`src/rtl/decode_operand_sequencer.sv`:
```
// decode_operand_sequencer: operand byte queue presenting a displacement+immediate window; clock/reset/flush, fetch push, req handshake, win window out, occupancy/length_error/stall_cycles status; DECODE_SEQ_STALL_COUNT_EN enables the WAIT-cycle stall counter
module decode_operand_sequencer #(
  parameter int QUEUE_DEPTH = 16
) (
  input  logic        clock,
  input  logic        reset,
  input  logic        flush,
  input  logic        fetch_valid,
  output logic        fetch_ready,
  input  logic [31:0] fetch_bytes,
  input  logic [2:0]  fetch_count,
  input  logic        req_valid,
  output logic        req_ready,
  input  logic        displacement_is_present,
  input  logic [3:0]  displacement_length,
  input  logic        immediate_is_present,
  input  logic [3:0]  immediate_length,
  output logic        win_valid,
  input  logic        win_ready,
  output logic [63:0] window,
  output logic [5:0]  occupancy,
  output logic        length_error,
  output logic [15:0] stall_cycles
);
  localparam int QW = 8 * QUEUE_DEPTH;
  typedef enum logic [1:0] {IDLE, WAIT, PRESENT} state_t;
  state_t state_q, state_d;
  logic [QW-1:0] buf_q, buf_d;
  logic [5:0] occ_q, occ_d, rem;
  logic [3:0] need_q, need_d, need_new, pop;
  logic [63:0] window_q, window_d;
  logic [31:0] push_bytes;
  logic [2:0] push_n;
  logic err_q, err_d, push, cnt_ok, illegal, hs;
  function automatic logic [3:0] field_bytes(input logic p, input logic [3:0] l);
    return !p ? 4'd0 : l[0] ? 4'd1 : l[1] ? 4'd2 : (l[2] | l[3]) ? 4'd4 : 4'd0;
  endfunction
  always_comb begin
    cnt_ok = fetch_count != 3'd0 && fetch_count <= 3'd4;
    push = fetch_valid && fetch_ready && cnt_ok && !flush;
    push_n = push ? fetch_count : 3'd0;
    push_bytes = push ? fetch_bytes & ~(32'hFFFF_FFFF << {fetch_count, 3'b000}) : 32'd0;
    illegal = (displacement_is_present && !$onehot(displacement_length)) ||
              (immediate_is_present && !$onehot(immediate_length));
    need_new = field_bytes(displacement_is_present, displacement_length) +
               field_bytes(immediate_is_present, immediate_length);
    hs = req_valid && req_ready && !flush;
    pop = (state_q == PRESENT && win_ready && !flush) ? need_q : 4'd0;
    rem = occ_q - 6'(pop);
    occ_d = flush ? 6'd0 : rem + 6'(push_n);
    buf_d = flush ? '0 : (buf_q >> {pop, 3'b000}) | (QW'(push_bytes) << {rem, 3'b000});
    need_d = (hs && !illegal) ? need_new : need_q;
    state_d = state_q;
    if (flush) state_d = IDLE;
    else if (state_q == IDLE && hs && !illegal) state_d = (occ_q + 6'(push_n) >= 6'(need_new)) ? PRESENT : WAIT;
    else if (state_q == WAIT && occ_q >= 6'(need_q)) state_d = PRESENT;
    else if (state_q == PRESENT && win_ready) state_d = IDLE;
    err_d = !flush && ((hs && illegal) || (fetch_valid && !cnt_ok));
    window_d = (state_q == PRESENT && state_d == PRESENT) ? window_q : buf_d[63:0];
  end
  always_ff @(posedge clock) begin
    if (reset) begin
      state_q <= IDLE;
      buf_q <= '0;
      occ_q <= '0;
      need_q <= '0;
      window_q <= '0;
      err_q <= 1'b0;
    end else begin
      state_q <= state_d;
      buf_q <= buf_d;
      occ_q <= occ_d;
      need_q <= need_d;
      window_q <= window_d;
      err_q <= err_d;
    end
  end
  assign fetch_ready = occ_q <= 6'(QUEUE_DEPTH - 4);
  assign req_ready = state_q == IDLE;
  assign win_valid = state_q == PRESENT;
  assign window = window_q;
  assign occupancy = occ_q;
  assign length_error = err_q;
`ifdef DECODE_SEQ_STALL_COUNT_EN
  logic [15:0] stall_q, stall_d;
  always_comb stall_d = flush ? 16'd0 : (state_q == WAIT && stall_q != 16'hFFFF) ? stall_q + 16'd1 : stall_q;
  always_ff @(posedge clock) begin
    if (reset) stall_q <= '0;
    else stall_q <= stall_d;
  end
  assign stall_cycles = stall_q;
`else
  assign stall_cycles = 16'h0000;
`endif
endmodule

```
`config.mk`:
```
export PLATFORM = ihp-sg13g2
export DESIGN_NAME = decode_operand_sequencer
export DESIGN_NICKNAME = d
export VERILOG_FILES = /design/src/rtl/decode_operand_sequencer.sv
export SDC_FILE = /design/constraint.sdc
export NUM_CORES = 1
export LEC_CHECK = 0
export BUFFER_PORTS_ARGS = -buffer_cell sg13g2_buf_2
export CORE_UTILIZATION = 65
export DETAILED_ROUTE_END_ITERATION = 6
export GPL_TIMING_DRIVEN = 0
export PLACE_DENSITY = 0.87
export SLEW_MARGIN = 20
export SYNTH_ARGS = -nofsm -noshare
export SYNTH_HDL_FRONTEND = slang
export SYNTH_SLANG_ARGS = --single-unit
export TNS_END_PERCENT = 10
```
`constraint.sdc`:
```
create_clock -name clock -period 3.8 [get_ports clock]
set_input_delay 0.19 -clock clock [delete_from_list [all_inputs] [get_ports clock]]
set_output_delay 0.19 -clock clock [all_outputs]
set_load 0.05 [all_outputs]
```
==> results.txt, run 1 <==
- Sorting the synthesized cells by area gives the leading types as sg13g2_dfrbpq_1, sg13g2_mux4_1, sg13g2_mux2_1.
* Count of placed standard cells in the final layout, fillers left out: around 2.2k
- Avg WL per Cell: 43.3 um
- Of the total power, combinational logic draws 7.5%.
- For the worst setup path, the data required time is between 3 and 4 ns.
- In this run the most critical hold path is launched from reset.
- Cell variety after synth: 42
* Avg Synthesized Cell Area: around 16 sq um
* Clock-pin slew of the registers on the worst-case setup and hold paths: roughly 0.03 ns
- Fin. Hold Viols: 0
- Arrival time worst endpoint: ~3.6 ns
- Failing checks: design-rule violations
- Worst clock skew: about 0.02 ns
- The analysis attributes to cell leakage a power of roughly 820 nW.
- Clk pwr share: 35.3%
- The number of buffers and inverters on the critical path is 10.
* Final count of pins violating max slew: 0
- R2R Path Start: state_q[0]
- Worst R2R Path Depth: 17
- Tracing the worst setup path back leads to its startpoint at state_q[0].
* Root cell of the clock tree: sg13g2_buf_8
- The initial utilization of the core area, before any placement, comes to approximately 66%.
* Inserted Diodes: 0
* Unrepaired setup endpoints after global routing: no
* Detailed-routing iteration count for the pre-antenna-repair pass: 7
* Maximum cell stage delay along the critical path: around 0.38 ns
- Number of input and output port buffers inserted: between 90 and 100
- Share of the yosys chip area belonging to registers: between 30% and 40%
* Number of cells produced by synthesis: between 1.5k and 2k
- Yosys warns: 1
- Detailed placement ended at an HPWL of between 70000 and 80000 um.
* P_sw: between 0.0009 and 0.001 W
* Synthesized cell area: 28200 sq um
- Top FF cell, synth: sg13g2_dfrbpq_1
* Sw frac: between 10% and 20%
* Total congestion overflow: 0
* Worst-path maximum fanout: 8
- The initial antenna violation count is 0.
* Number of buffers created by CTS: 31
- CTS tree: done
- For the pin with the worst max-slew slack, the measured transition is ~0.59 ns.
- STA classifies the critical path startpoint as a flop.
- Top cell family by delay on the critical path: buffers and inverters
- The worst setup path is captured at a flop.
- Worst Path Class, Setup: flop to flop
- Post-CTS repair timing setup buffer count: 0
- Dividing total power by cell area gives a power density of 156 nW/um^2.
- After clock tree synthesis, the repair step resized 0 gates.
- Internal power comes to ~0.0042 W.
- Tap insertion was completed with 0 tapcells.
- Max-fanout violation count: 0
- Sink of the worst hold path: need_q[1]
- # Max-Cap Violations: 0
* Number of vias in the routed layout: around 17k
- First-pass GRT wire length: ~130000 um
* Period utilisation layout: between 80% and 90%
* Max Fclk: about 300 MHz
- Final estimated routing congestion in global placement: 0.748
* Die X: 243 um
- Vias per std cell: slightly below 8
- Total DRC errors in the routed layout: 3
* Post-synthesis to final-layout area growth: 17.1%
* Reg2reg end: window[25]
- Along the worst hold path, the cell count comes to 2.
- For this design, the CTS-stage hold fixing added 0 buffers.
- The net count of the finished layout is around 2.3k.
- Row cnt: 54
- Synthesis inferred between 200 and 250 register bits.
- R2R setup slack: between 0.4 and 0.5 ns
- Setup violations remaining at the end of the flow were counted as 0.
* DRT Wirelength: about 96000 um
- Number of clock sinks: 205
- In this run, placement finished with an instance count of between 2k and 2.5k.
- The floorplan step defined a die boundary enclosing ~59000 sq um.
* Cell taking the most area after synthesis: sg13g2_dfrbpq_1
- Entering global routing, the biggest net connects 9 pins.
- Proportion of layout cells with a drive suffix above 1: about an eighth
* Total Neg Setup Slack: 0 ns
- The largest individual stage delay along the critical path comes from the cell sg13g2_buf_1.
- Once detail routing completed, the nets flagged for antenna violations numbered 0.
* Result of the run: complete, but fails checks
- For this design the top-level I/O count stands at about 140.
- In this run the deepest clock path goes through 3 buffers.
* Std-Cell Core Area: ~42000 sq um
- Portion of synthesized cell area occupied by the leading cell type: a little over a third
- Global routing consumed, over all layers together, 20.9% of the routing resources.
- Registers are responsible for 57.2% of the overall power.
* Type of the tightest min-delay check: input port to flop
* Worst max-slew margin expressed relative to the limit: between 70% and 80%
* Number of global-route vias before repair: approximately 16k
* Initial DRC Count: 2529
- Minimum period implied by the final worst setup slack: around 3.4 ns
* Worst path cell trace: buf_8 -> nand2b_2 -> buf_8 -> inv_8 -> buf_16 -> nand3_1 -> buf_8 -> buf_1 -> buf_4 -> buf_1 -> buf_2 -> buf_1 -> mux4_1 -> nor2_1 -> a21oi_1 -> a22oi_1 -> a21oi_1
- Worst VDD drop: about 3.8 mV
- Insertion delay of the later-clocked pin in the worst-skew pair: around 0.33 ns
- H-tree depth reported by CTS: 2
- Measured along the y axis, the die boundary spans ~240 um.
## through the flow
step	util, %	cell area (sq um)	setup slack [ns]	total power [W]	hold WS, ns
finish	77.8	33000	0.418	0.00516	0.129
global route	77.8	33000	0.468	0.00524	0.115
CTS	77.8	33000	0.521	0.00513	0.105
detailed placement	74.5	31600	0.410	0.00334	0.309
global placement	72.3	30700	1.53	0.00332	0.296
floorplan	-	29800	1.94	0.00322	0.349
## metal layers
metal,up-vias,routed length [um],global-route usage [%]
Metal5,-,6130,3.02
Metal4,526,16900,7.29
Metal3,1963,38800,31.8
Metal2,7565,34200,42.7
Metal1,7276,-,-
## flip-flops by register name, indices dropped and copies added, names as in the netlist
| register | count |
|---|---|
| buf_q | 128 |
| window | 64 |
| occupancy | 6 |
| need_q | 4 |
| state_q | 2 |
| length_error | 1 |
## cells in the final DEF, fill, tap and decap left out, types with 30 or more instances in the layout
cell type	instances
sg13g2_a21o_1	43
sg13g2_a21oi_1	147
sg13g2_a221oi_1	75
sg13g2_a22oi_1	103
sg13g2_and2_1	52
sg13g2_buf_1	266
sg13g2_buf_16	30
sg13g2_buf_2	162
sg13g2_buf_4	38
sg13g2_buf_8	33
sg13g2_dfrbpq_1	205
sg13g2_inv_1	38
sg13g2_mux2_1	96
sg13g2_mux4_1	82
sg13g2_nand2_1	101
sg13g2_nand3_1	57
sg13g2_nor2_1	155
sg13g2_o21ai_1	129
sg13g2_tiehi	205
## cell type report
| class | instances | area (sq um) |
|---|---|---|
| Clock buffer | 34 | 1410 |
| Inverter | 40 | 232 |
| Tie cell | 221 | 1600 |
| Sequential cell | 205 | 10000 |
| Timing Repair Buffer | 227 | 1820 |
| Multi-Input combinational cell | 1222 | 15100 |
| Fill cell | 1727 | 9400 |
| Buffer | 268 | 2860 |
## kinds of logic (layout without fill, tap and decap cells)
group | after synthesis | in the layout | synth area share [%]
AO/OA/AOI/OAI | 502 | 502 | 18.9
XOR/XNOR | 14 | 14 | 0.721
buffers and inverters | 308 | 569 | 11.0
flip-flops | 205 | 205 | 35.6
multiplexers | 184 | 184 | 17.7
other | 2 | 221 | 0.0515
AND/OR/NAND/NOR | 522 | 522 | 16.1
## power by group through the flow
stage	logic, W	clock network, W	registers (W)
5_1_grt	0.000405	0.00189	0.00295
2_1_floorplan	0.000230	0	0.00299
6_report	0.000385	0.00182	0.00295
4_1_cts	0.000366	0.00181	0.00295
3_3_place_gp	0.000340	0	0.00298
3_5_place_dp	0.000364	0	0.00298
## Yosys cell counts, types with 4 or more instances
library cell / count
sg13g2_mux2_1: 96
sg13g2_a21oi_1: 147
sg13g2_and4_1: 6
sg13g2_mux4_1: 82
sg13g2_dfrbpq_1: 205
sg13g2_mux2_2: 6
sg13g2_a221oi_1: 75
sg13g2_buf_4: 38
sg13g2_or2_1: 12
sg13g2_a21oi_2: 5
sg13g2_nor2b_1: 24
sg13g2_a22oi_1: 103
sg13g2_nor4_1: 8
sg13g2_nor3_1: 24
sg13g2_o21ai_1: 129
sg13g2_nand2b_1: 22
sg13g2_nand3b_1: 4
sg13g2_buf_2: 65
sg13g2_a21o_1: 43
sg13g2_xnor2_1: 11
sg13g2_nand4_1: 25
sg13g2_and3_1: 16
sg13g2_and2_1: 52
sg13g2_buf_8: 27
sg13g2_nand2_1: 101
sg13g2_inv_1: 38
sg13g2_buf_1: 136
sg13g2_nand3_1: 57
sg13g2_nor2_1: 155
## how the worst max path moves through the flow
| stage | endpoint | slack (ns) | depth (start not counted) |
|---|---|---|---|
| detailed placement | window[26] | 0.41 | 16 |
| global route | window[26] | 0.47 | 17 |
| finish | window[25] | 0.42 | 17 |
| floorplan | state_q[0] | 1.94 | 12 |
| CTS | window[26] | 0.52 | 17 |
| global placement | window[26] | 1.53 | 14 |
(Power assumes the default switching activity.)
==> run 2, diff against run 1 <==
--- a/config.mk
+++ b/config.mk
@@ -7,4 +7,5 @@
 export LEC_CHECK = 0
 export BUFFER_PORTS_ARGS = -buffer_cell sg13g2_buf_2
+export CORE_ASPECT_RATIO = 0.75
 export CORE_UTILIZATION = 65
 export DETAILED_ROUTE_END_ITERATION = 6
==> constraint.sdc (replaced) <==
create_clock -name clock -period 3.8 [get_ports clock]
set_input_delay 0.95 -clock clock [delete_from_list [all_inputs] [get_ports clock]]
set_output_delay 0.95 -clock clock [all_outputs]
set_load 0.05 [all_outputs]
==> run 2 against run 1 <==
Effect of this change: the run now ends clean; worst setup slack lost 0.38 ns; die area grew 0.25%; via count down 0.99%; clock power is essentially flat; global-route usage increased by 0.20 points; count of clock-buffer cells in the layout unchanged; maximum frequency down 10%; largest power group unchanged; highest routed layer unchanged.
==> results.txt, run 2 (synthesis gave the netlist of run 1 again) <==
- Wire segments on Metal4 add up to 13000 um in the final route.
* Detailed-routing iteration count for the pre-antenna-repair pass: 5
- The worst path uses a little over nine tenths of the clock period.
* Avg WL per Cell: 44.1 um
* Number of placed cells counting well taps: 2183
- The max-fanout violation count came to 0.
- Worst Path Class, Setup: input port to flop
- Fillers: approximately 1.8k
* Worst-path maximum fanout: 8
* CP Data Required Time: about 4.0 ns
- The via count of the first global-routing pass is approximately 16k.
* Number of vias in the routed layout: 17.2k
- Worst max-slew margin expressed relative to the limit: between 70% and 80%
- The worst register-to-register path has a depth of 18.
* Count of placed standard cells in the final layout, fillers left out: roughly 2.2k
- Final worst setup slack: roughly 0.043 ns
* Type of destination of the critical path: flop
* Post-synthesis to final-layout area growth: 17.1%
- Instance count along the most critical hold path: 2
- Sequential cell area: roughly 10000 sq um
- Post-CTS repair timing setup buffer count: 0
- Total setup violations reported at the end of the flow: 0
- In the global route stage, overall resource usage came out at a little over a fifth.
- Initial antenna violation count: 0
* Startpoint type of the worst setup path: input port
* Pre-CTS setup slack: -0.337 ns
* DRT Wirelength: 97700 um
- R2R setup slack: about 0.35 ns
- Area of the multi-input gates: 15100 sq um
* H-tree depth reported by CTS: 2
- Summed over all nets, the half-perimeter wirelength after detailed placement is 80500 um.
- Max FFs per register: between 100 and 150
- Result of the run: completed
* Total congestion overflow: 0
* Worst VDD drop: ~3.5 mV
- For this design the static power due to leakage is between 800 and 900 nW.
- The floorplan has 47 rows.
* Smallest hold slack: roughly 0.31 ns
* TAP cells: 0
* Die X: ~280 um
- The tool flagged a number of max-cap violations equal to 0.
- Port buffering added 97 buffers.
- The total count of max-transition violations in the final report is 0.
- Minimum period implied by the final worst setup slack: ~3.8 ns
- At the pin with the least slew margin, the transition time is about 0.52 ns.
- The die covers approximately 60000 sq um.
* Total DRC errors in the routed layout: 0
- WL Metal2: 34200 um
- Derived from the worst setup path, the maximum achievable clock frequency is ~270 MHz.
- Entering global routing, the biggest net connects 9 pins.
* Antenna-violating nets left: 0
- Most common cell after layout, fill and taps aside: sg13g2_buf_1
- Die extent in y: 215 um
- Hold repair after CTS inserted 0 buffers.
* Total number of nets in the final design: 2267
* Insertion delay of the later-clocked pin in the worst-skew pair: about 0.32 ns
- Initial core utilization: 66.1%
- Initial DRC Count: around 2.3k
- Worst clock skew: slightly below 0.008 ns
* Vias per std cell: 7.74
* Reg with most FFs: buf_q
- At the end of routability-driven placement, the weighted congestion stood at 0.805.
- Inserted Diodes: 0
- First-pass GRT wire length: around 140000 um
* Arrival time worst endpoint: just under 4 ns
- The number of gates resized after CTS was 1.
- Counting along the longest clock path gives a buffer depth of 3.
* Wire length on Metal3: about 43000 um
- Most used cells in the layout excluding fill and tap cells: sg13g2_buf_1, sg13g2_dfrbpq_1, sg13g2_tiehi
- Number of top-level pins: between 100 and 150
* Fin. Hold Viols: 0
* Unrepaired setup endpoints after global routing: no
- PD cells: ~160 nW/um^2
* Root cell of the clock tree: sg13g2_buf_8
* Std-Cell Core Area: 42600 sq um
- The tree built by TritonCTS fans out to between 200 and 250 sinks.
- In the final layout, the share of cells above drive strength 1 is 12.9%.
- Clock-pin slew was measured on the worst setup and hold paths at 0.03 ns.
- Number of buffers created by CTS: 31
* CTS tree: done
- The path class of the tightest hold or removal check is flop to flop.
## run 2: cell count changes in the layout (fill, tap and decap cells not counted)
cell	before	now
sg13g2_buf_2	162	163
sg13g2_buf_1	266	265
## run 2: layout make-up
| class | instances | area share (%) |
|---|---|---|
| tie cells | 221 | 4.86 |
| inverters | 40 | 0.703 |
| clock buffers | 34 | 4.27 |
| plain buffers | 268 | 8.65 |
| flip-flops and latches | 205 | 30.4 |
| repair buffers | 227 | 5.53 |
| multi-input cells | 1222 | 45.6 |
## run 2: metal layers
layer,GRT usage (%),vias to the layer above,part of all wire (%)
Metal3,34.3,1894,44
Metal5,4.42,-,8.2
Metal4,4.50,478,13
Metal2,41.7,7521,35
Metal1,-,7266,-
## run 2: metrics by stage
| step | utilization (%) | instance area (sq um) | total power, W | TNS [ns] |
|---|---|---|---|---|
| final | 77.4 | 33000 | 0.00518 | 0 |
| after global routing | 77.4 | 33000 | 0.00525 | 0 |
| after CTS | 77.4 | 33000 | 0.00514 | 0 |
| after detailed placement | 74.1 | 31600 | 0.00334 | -1.86 |
| after global placement | 71.9 | 30700 | 0.00331 | 0 |
| after floorplan | - | 29800 | 0.00322 | 0 |
## run 2: power by group
part	total, W	internal [W]	switching [W]
sequential	0.00295	0.00294	0.00000712
clock	0.00185	0.00118	0.000666
combinational	0.000388	0.000122	0.000266
## run 2: path summary, 6_finish.rpt
check	start	end
worst max-delay path	win_ready	window[29]
worst min-delay path	window[50]	window[50]
worst max register to register	state_q[0]	window[29]
worst min register to register	window[50]	window[50]
## run 2: critical path, cell delays in order
cell and delay (ns):
sg13g2_buf_8 0.07, sg13g2_nor2b_1 0.13, sg13g2_buf_8 0.10, sg13g2_buf_1 0.19, sg13g2_and3_1 0.17, sg13g2_buf_2 0.10
sg13g2_buf_8 0.09, sg13g2_buf_1 0.34, sg13g2_buf_4 0.24, sg13g2_buf_1 0.37, sg13g2_mux4_1 0.35, sg13g2_nand2_1 0.06
sg13g2_nand2_1 0.13, sg13g2_a221oi_1 0.45, sg13g2_a21oi_1 0.17
